===== src/rtl/shared_serpar_buf.sv =====
// shared_serpar_buf: byte-serial load / parallel capture / byte-serial unload buffer for a shared cipher state
// Ports: clk, rst (async, active-high); in_data/in_valid/in_ready load byte stream;
// out_data/out_valid/out_ready unload byte stream; data_core, cap_st, cap_tk parallel capture;
// start_rd begins unload; clr synchronous abort; bfr parallel contents; full high while loaded.
module shared_serpar_buf #(
    parameter int W_BLK = 128,
    parameter int N_ST  = 2,
    parameter int N_TK  = 5
) (
    input  logic                           clk,
    input  logic                           rst,
    input  logic [7:0]                     in_data,
    input  logic                           in_valid,
    output logic                           in_ready,
    output logic [7:0]                     out_data,
    output logic                           out_valid,
    input  logic                           out_ready,
    input  logic [W_BLK*(N_ST+N_TK)-1:0]   data_core,
    input  logic                           cap_st,
    input  logic                           cap_tk,
    input  logic                           start_rd,
    input  logic                           clr,
    output logic [W_BLK*(N_ST+N_TK)-1:0]   bfr,
    output logic                           full
);
    localparam int TOT       = W_BLK * (N_ST + N_TK);
    localparam int NBYTES    = TOT / 8;
    localparam int OUT_BYTES = N_ST * W_BLK / 8;
    localparam int ST_LO     = N_TK * W_BLK;
    localparam int CW        = $clog2(NBYTES + 1);

    typedef enum logic [1:0] {EMPTY, FULL, UNLOAD} state_t;

    state_t         state, state_n;
    logic [CW-1:0]  cnt, cnt_n;
    logic [TOT-1:0] bfr_n;

    assign in_ready  = state == EMPTY;
    assign out_valid = state == UNLOAD;
    assign full      = state == FULL;
    assign out_data  = bfr[TOT-1 -: 8];

    always_comb begin
        state_n = state;
        cnt_n   = cnt;
        bfr_n   = bfr;
        if (clr) begin
            state_n = EMPTY;
            cnt_n   = '0;
            bfr_n   = '0;
        end else begin
            case (state)
                EMPTY: if (in_valid) begin
                    bfr_n   = {bfr[TOT-9:0], in_data};
                    cnt_n   = cnt == CW'(NBYTES - 1) ? '0 : cnt + CW'(1);
                    state_n = cnt == CW'(NBYTES - 1) ? FULL : EMPTY;
                end
                FULL: begin
                    if (cap_st) bfr_n[TOT-1:ST_LO] = data_core[TOT-1:ST_LO];
                    if (cap_tk) bfr_n[ST_LO-1:0] = data_core[ST_LO-1:0];
                    // a capture in the same cycle suppresses the unload request
                    if (start_rd && !cap_st && !cap_tk) begin
                        state_n = UNLOAD;
                        cnt_n   = '0;
                    end
                end
                UNLOAD: if (out_ready) begin
                    bfr_n   = {bfr[TOT-9:0], 8'h00};
                    cnt_n   = cnt == CW'(OUT_BYTES - 1) ? '0 : cnt + CW'(1);
                    state_n = cnt == CW'(OUT_BYTES - 1) ? EMPTY : UNLOAD;
                end
                default: begin
                    state_n = EMPTY;
                    cnt_n   = '0;
                end
            endcase
        end
    end

    always_ff @(posedge clk or posedge rst) begin
        if (rst) begin
            state <= EMPTY;
            cnt   <= '0;
            bfr   <= '0;
        end else begin
            state <= state_n;
            cnt   <= cnt_n;
            bfr   <= bfr_n;
        end
    end
endmodule


===== config.mk =====
export PLATFORM = asap7
export DESIGN_NAME = shared_serpar_buf
export DESIGN_NICKNAME = d
export VERILOG_FILES = /design/src/rtl/shared_serpar_buf.sv
export SDC_FILE = /design/constraint.sdc
export NUM_CORES = 2
export LEC_CHECK = 0
export BUFFER_PORTS_ARGS = -buffer_cell BUFx2_ASAP7_75t_R
export CAP_MARGIN = 10
export CORE_AREA = 2 2 60.3 60.5
export CORNER = BC
export CTS_BUF_LIST = BUFx8_ASAP7_75t_R BUFx16f_ASAP7_75t_R
export DETAILED_ROUTE_END_ITERATION = 8
export DIE_AREA = 0 0 62.3 62.5
export MAX_ROUTING_LAYER = M5
export PLACE_DENSITY = 0.51
export SLEW_MARGIN = 10
export SYNTH_ARGS = -nofsm -noshare
export SYNTH_HDL_FRONTEND = slang
export SYNTH_SLANG_ARGS = --single-unit

===== constraint.sdc =====
# times in ps, capacitances in fF
create_clock -name clk -period 3630 [get_ports clk]
set_clock_uncertainty 10 [all_clocks]
set_input_delay 726 -clock clk [delete_from_list [all_inputs] [get_ports clk]]
set_output_delay 726 -clock clk [all_outputs]
set_load 0.5 [all_outputs]

-- Word level (Yosys, flattened, before mapping)
Cells that the tools add are included.
- bits in registers: 905
- input port bits: 912
- output and inout bits: 907
- logic and storage cells: 43
- add/subtract/negate cells: 1
- equal/unequal tests: 9
- muxes and demuxes: 20
- reduce and logical (&&, ||, !) cells: 9
- operators with widths (operator ; number):
    896-bit two-way mux ; 3
    896-bit one-hot mux with 3 select lines ; 1
    640-bit two-way mux ; 1
    256-bit two-way mux ; 1
    7-bit two-way mux ; 6
    7-bit one-hot mux with 3 select lines ; 1
    2-bit two-way mux ; 5
    4-bit AND reduction ; 2
    7-bit by 1-bit adder with 7-bit output (second input constant) ; 1
    7-bit by 5-bit equality test with 1-bit output (second input constant) ; 1
    7-bit equality test (second input constant) ; 1
    3-bit by 2-bit != test with 1-bit output (second input constant) ; 2
    3-bit != test (second input constant) ; 2
    2-bit one-hot mux with 3 select lines ; 1
    4-bit nonzero test ; 1
    3-bit by 1-bit != test with 1-bit output (second input constant) ; 1
    3-bit AND reduction ; 1
    2-bit by 1-bit equality test with 1-bit output (second input constant) ; 1
    2-bit equality test (second input constant) ; 1
    1-bit logical AND ; 2
    1-bit logical NOT ; 2
    2-bit logical NOT ; 1
    1-bit two-way mux ; 1

-- Depth between registers and ports, before layout
- depth in word-level cells: 6
- gate-level depth with buffers: 8
- mapped depth without buffers: 6

-- Least setup slack after synthesis
Ideal clock, no wire load.
- kind: input to register
- start: in clr
- end: reg bfr[100]
- library setup time: 14.7 ps
- arrival: 873.4 ps
- data required time: 3605.3 ps
- slack: 2732.0 ps
- stages on the path: 8
- path buffers: 4
- path through: INVx1 -> BUFx2 -> OA21x2 -> BUFx2 -> BUFx2 -> BUFx2 -> AO221x1 -> OA21x2
- word-level cells in the longest chain between the ends: 2
- elaborated cells between the ends (all ways): 6
- classes of those cells: eq/ne: 3; mux: 1; reduce/logical: 2
- RTL lines (element ; RTL line ; source):
    from (decl) ; 22 ; input logic clr,
    3-bit != test (no source line) (tied with other cells) ; n/a ;
    4-bit AND reduction (no source line) ; n/a ;
    to (signal assigned) ; 88 ; bfr <= bfr_n;
    to (decl) ; 23 ; output logic [W_BLK*(N_ST+N_TK)-1:0] bfr,
Parallel ways exist; a longest one is shown, timed or not.
A chain may end at the register's enable or synchronous reset.

-- Worst setup path after layout
- start: in clr
- end: reg bfr[447]
The elaborated chain is that of the path after synthesis.

==> flow_metrics.env <==
export IMPL_reg2reg_to="bfr[447]$_DFFE_PP0P_"
export IMPL_worst_path_largest_cell_delay_ps=65
export IMPL_synth_cells=4087
export IMPL_drive_above_1_share_pct=44.01
export IMPL_critPathTopFamily="buffers and inverters"
export IMPL_yosysWarningCount=1
export IMPL_synth_most_common_cell="INVx1"
export IMPL_crit_slowest_cell="OA21x2"
export IMPL_die_area_sq_mm=0.003894
export IMPL_r2r_slack_ps=3007
export IMPL_clk_latency_ps=89
export IMPL_slew_viol_final=71
export IMPL_grt_max_degree=122
export IMPL_die_h_um=62.50
export IMPL_cts_repair_resized=0
export IMPL_synth_top_area_share_pct=53.47
export IMPL_synth_main_ff_cell="DFFASRHQNx1"
export IMPL_ys_seq_area_share_pct=53.47
export IMPL_syn_mean_instance_area_sq_um=0.1570
export IMPL_hold_depth=3
export IMPL_startpoint_type="input port"
export IMPL_r2r_cells=8
export IMPL_worstPathRequired_ps=3684
export IMPL_place_congestion=0.7282
export IMPL_cts_sinks=905
export IMPL_tightest_slew_ps=343.8
export IMPL_cap_violations=0
export IMPL_ctsHtreeMaxLevel=2
export IMPL_rows=216
export IMPL_final_setup_worst_slack_ps=2415
export IMPL_synthDistinctLibCells=25
export IMPL_max_slew_margin_pct=-7.433
export IMPL_clk_path_buf_depth=3
export IMPL_coreArea_sq_mm=0.003395
export IMPL_async_flop_share_pct=100.0
export IMPL_grt_overflow_total=0
export IMPL_syn2layout_area_growth_pct=30.01
export IMPL_min_period_ps=1215
export IMPL_io_pins=1819
export IMPL_p_per_area_mw_per_mm2=1073
export IMPL_r2r_start="state[1]$_DFFE_PP0P_"
export IMPL_critPathBufInv=6
export IMPL_cts_tree="done"
export IMPL_cts_clk_slew_worst_paths_ps=16
export IMPL_grt_pass1_wl_um=46660
export IMPL_p_leak_nw=334.8
export IMPL_hold_path_startpoint="bfr[664]$_DFFE_PP0P_"
export IMPL_fin_crit_sh_pct=33.47
export IMPL_dr_pass1_iters=6
export IMPL_nets=7440
export IMPL_final_setup_tns_ps=0
export IMPL_crit_fanout=72
export IMPL_port_buffers=1818
export IMPL_drc=0
export IMPL_status="complete, but fails checks"
export IMPL_seqCellArea_sq_um=343.1
export IMPL_die_w_um=62.30
export IMPL_nFillCells=14921
export IMPL_setup_violations=0
export IMPL_first_global_vias=49379
export IMPL_synth_area_leaders="DFFASRHQNx1, AO221x1, OA21x2, INVx1, BUFx2"
export IMPL_synth_seq_cells=905
export IMPL_cts_buffers=55
export IMPL_peakVddDrop_mv=0.5341
export IMPL_multi_input_area_sq_um=228.8
export IMPL_worstHoldPathType="reg2reg"
export IMPL_drtIter0Drc=2164
export IMPL_crit_type="in2reg"
export IMPL_fin_cells=7217
export IMPL_diodes=0
export IMPL_rsz0062_at_grt="false"
export IMPL_dr_total_vias=60219
export IMPL_end_kind="flip-flop"
export IMPL_wire_per_inst_um=5.037
export IMPL_cp_cell_sequence="BUFx2, INVx1, OA21x2, BUFx6f, BUFx16f, BUFx3, BUFx3, AO221x1, OA21x2"
export IMPL_worstHoldEndpoint="bfr[672]$_DFFE_PP0P_"
export IMPL_violations="max-slew violations"
export IMPL_final_hold_violation_count=0
export IMPL_via_per_inst=8.344
export IMPL_max_freq_mhz=823.0
export IMPL_start_util_pct=18.90
export IMPL_wl_um=36350
export IMPL_yosys_area_top_type="DFFASRHQNx1"
export IMPL_syn_area_sq_um=641.6
export IMPL_place_inst=7114
export IMPL_post_route_util_pct=24.57
export IMPL_cp_arrival_ps=1269
export IMPL_postRouteAntennaNets=0
export IMPL_dp_slack_ps=2417
export IMPL_synth_top_cells_by_count="INVx1, DFFASRHQNx1, OA21x2"
export IMPL_dp_hpwl_um=29550
export IMPL_root_buffer="BUFx16f"
export IMPL_ctsHoldBuffers=0
export IMPL_gr_usage_all_layers_pct=13.76
export IMPL_post_cts_setup_buffers=0
## metal layers
metal,global-route usage (%),vias to the layer above,wire length [um]
M1,-,18609,-
M2,21.22,34493,11830
M3,20.07,5966,16200
M4,6.570,1151,5577
M5,4.369,0,2745
M6,-,0,0
M7,-,-,0
## worst max path at each step
stage,start,end,slack [ps],depth (start not counted)
2_1_floorplan,rst,bfr[0]$_DFFE_PP0P_,1143,1
3_3_place_gp,clr,bfr[444]$_DFFE_PP0P_,2418,8
3_5_place_dp,clr,bfr[454]$_DFFE_PP0P_,2417,8
4_1_cts,clr,bfr[454]$_DFFE_PP0P_,2523,8
5_1_grt,clr,bfr[436]$_DFFE_PP0P_,2422,9
6_report,clr,bfr[447]$_DFFE_PP0P_,2415,9
## power by group
| group | switching, mW | internal [mW] | leakage (nW) |
|---|---|---|---|
| logic | 0.133 | 0.121 | 213 |
| registers | 0.0112 | 0.326 | 101 |
| clock network | 0.153 | 0.150 | 20.5 |
## flip-flops by register name, indices dropped and copies added (netlist names)
signal / count
bfr: 896
cnt: 7
state: 2
## worst reg2reg max path, delay by kind of cell (launching register included)
family | cells | stage delay, ps
AOI/OAI and AO/OA | 3 | 190
DFF | 1 | 74
buffers and inverters | 5 | 337
## cell usage in the layout, fill, tap and decap left out, types with 3 or more instances in the layout
master | Yosys | layout
DFFASRHQNx1 | 905 | 905
INVx3 | 0 | 8
NOR2x1 | 3 | 3
BUFx8 | 0 | 4
OA21x2 | 891 | 891
BUFx6f | 0 | 28
AO32x1 | 9 | 9
TIEHIx1 | 1 | 905
AND2x2 | 15 | 15
INVx2 | 2 | 9
INVx5 | 0 | 3
BUFx3 | 15 | 35
CKINVDCx8 | 0 | 3
INVx4 | 0 | 6
AO22x1 | 3 | 3
AO221x1 | 890 | 888
BUFx2 | 393 | 1818
BUFx16f | 0 | 62
AO21x1 | 25 | 25
AND3x1 | 9 | 8
INVx1 | 910 | 918
## through the flow
stage	hold slack, ps	power (mW)	instance area, sq um
finish	29.02	0.8949	834.2
CTS	7.000	0.8998	831.9
floorplan	38.28	0.5039	681.2
global route	35.89	0.9223	834.2
global placement	39.83	0.5968	810.0
detailed placement	40.32	0.5974	810.0
## logic make-up after synthesis
| family | count (synthesis) | share of synthesized area, % |
|---|---|---|
| other | 1 | 0.006817 |
| flip-flops | 905 | 53.47 |
| buffers and inverters | 1320 | 10.89 |
| AO/OA/AOI/OAI | 1825 | 35.12 |
| AND/OR/NAND/NOR | 36 | 0.5135 |
## layout make-up
class / count / share of cell area (%)
Tap cell: 650 / 2.272
Inverter: 912 / 4.789
Sequential cell: 905 / 41.13
Timing Repair Buffer: 1888 / 17.01
Multi-Input combinational cell: 1861 / 27.43
Clock buffer: 59 / 2.199
Tie cell: 905 / 4.745
Clock inverter: 37 / 0.4282
Power figures use the tool's default switching activity.
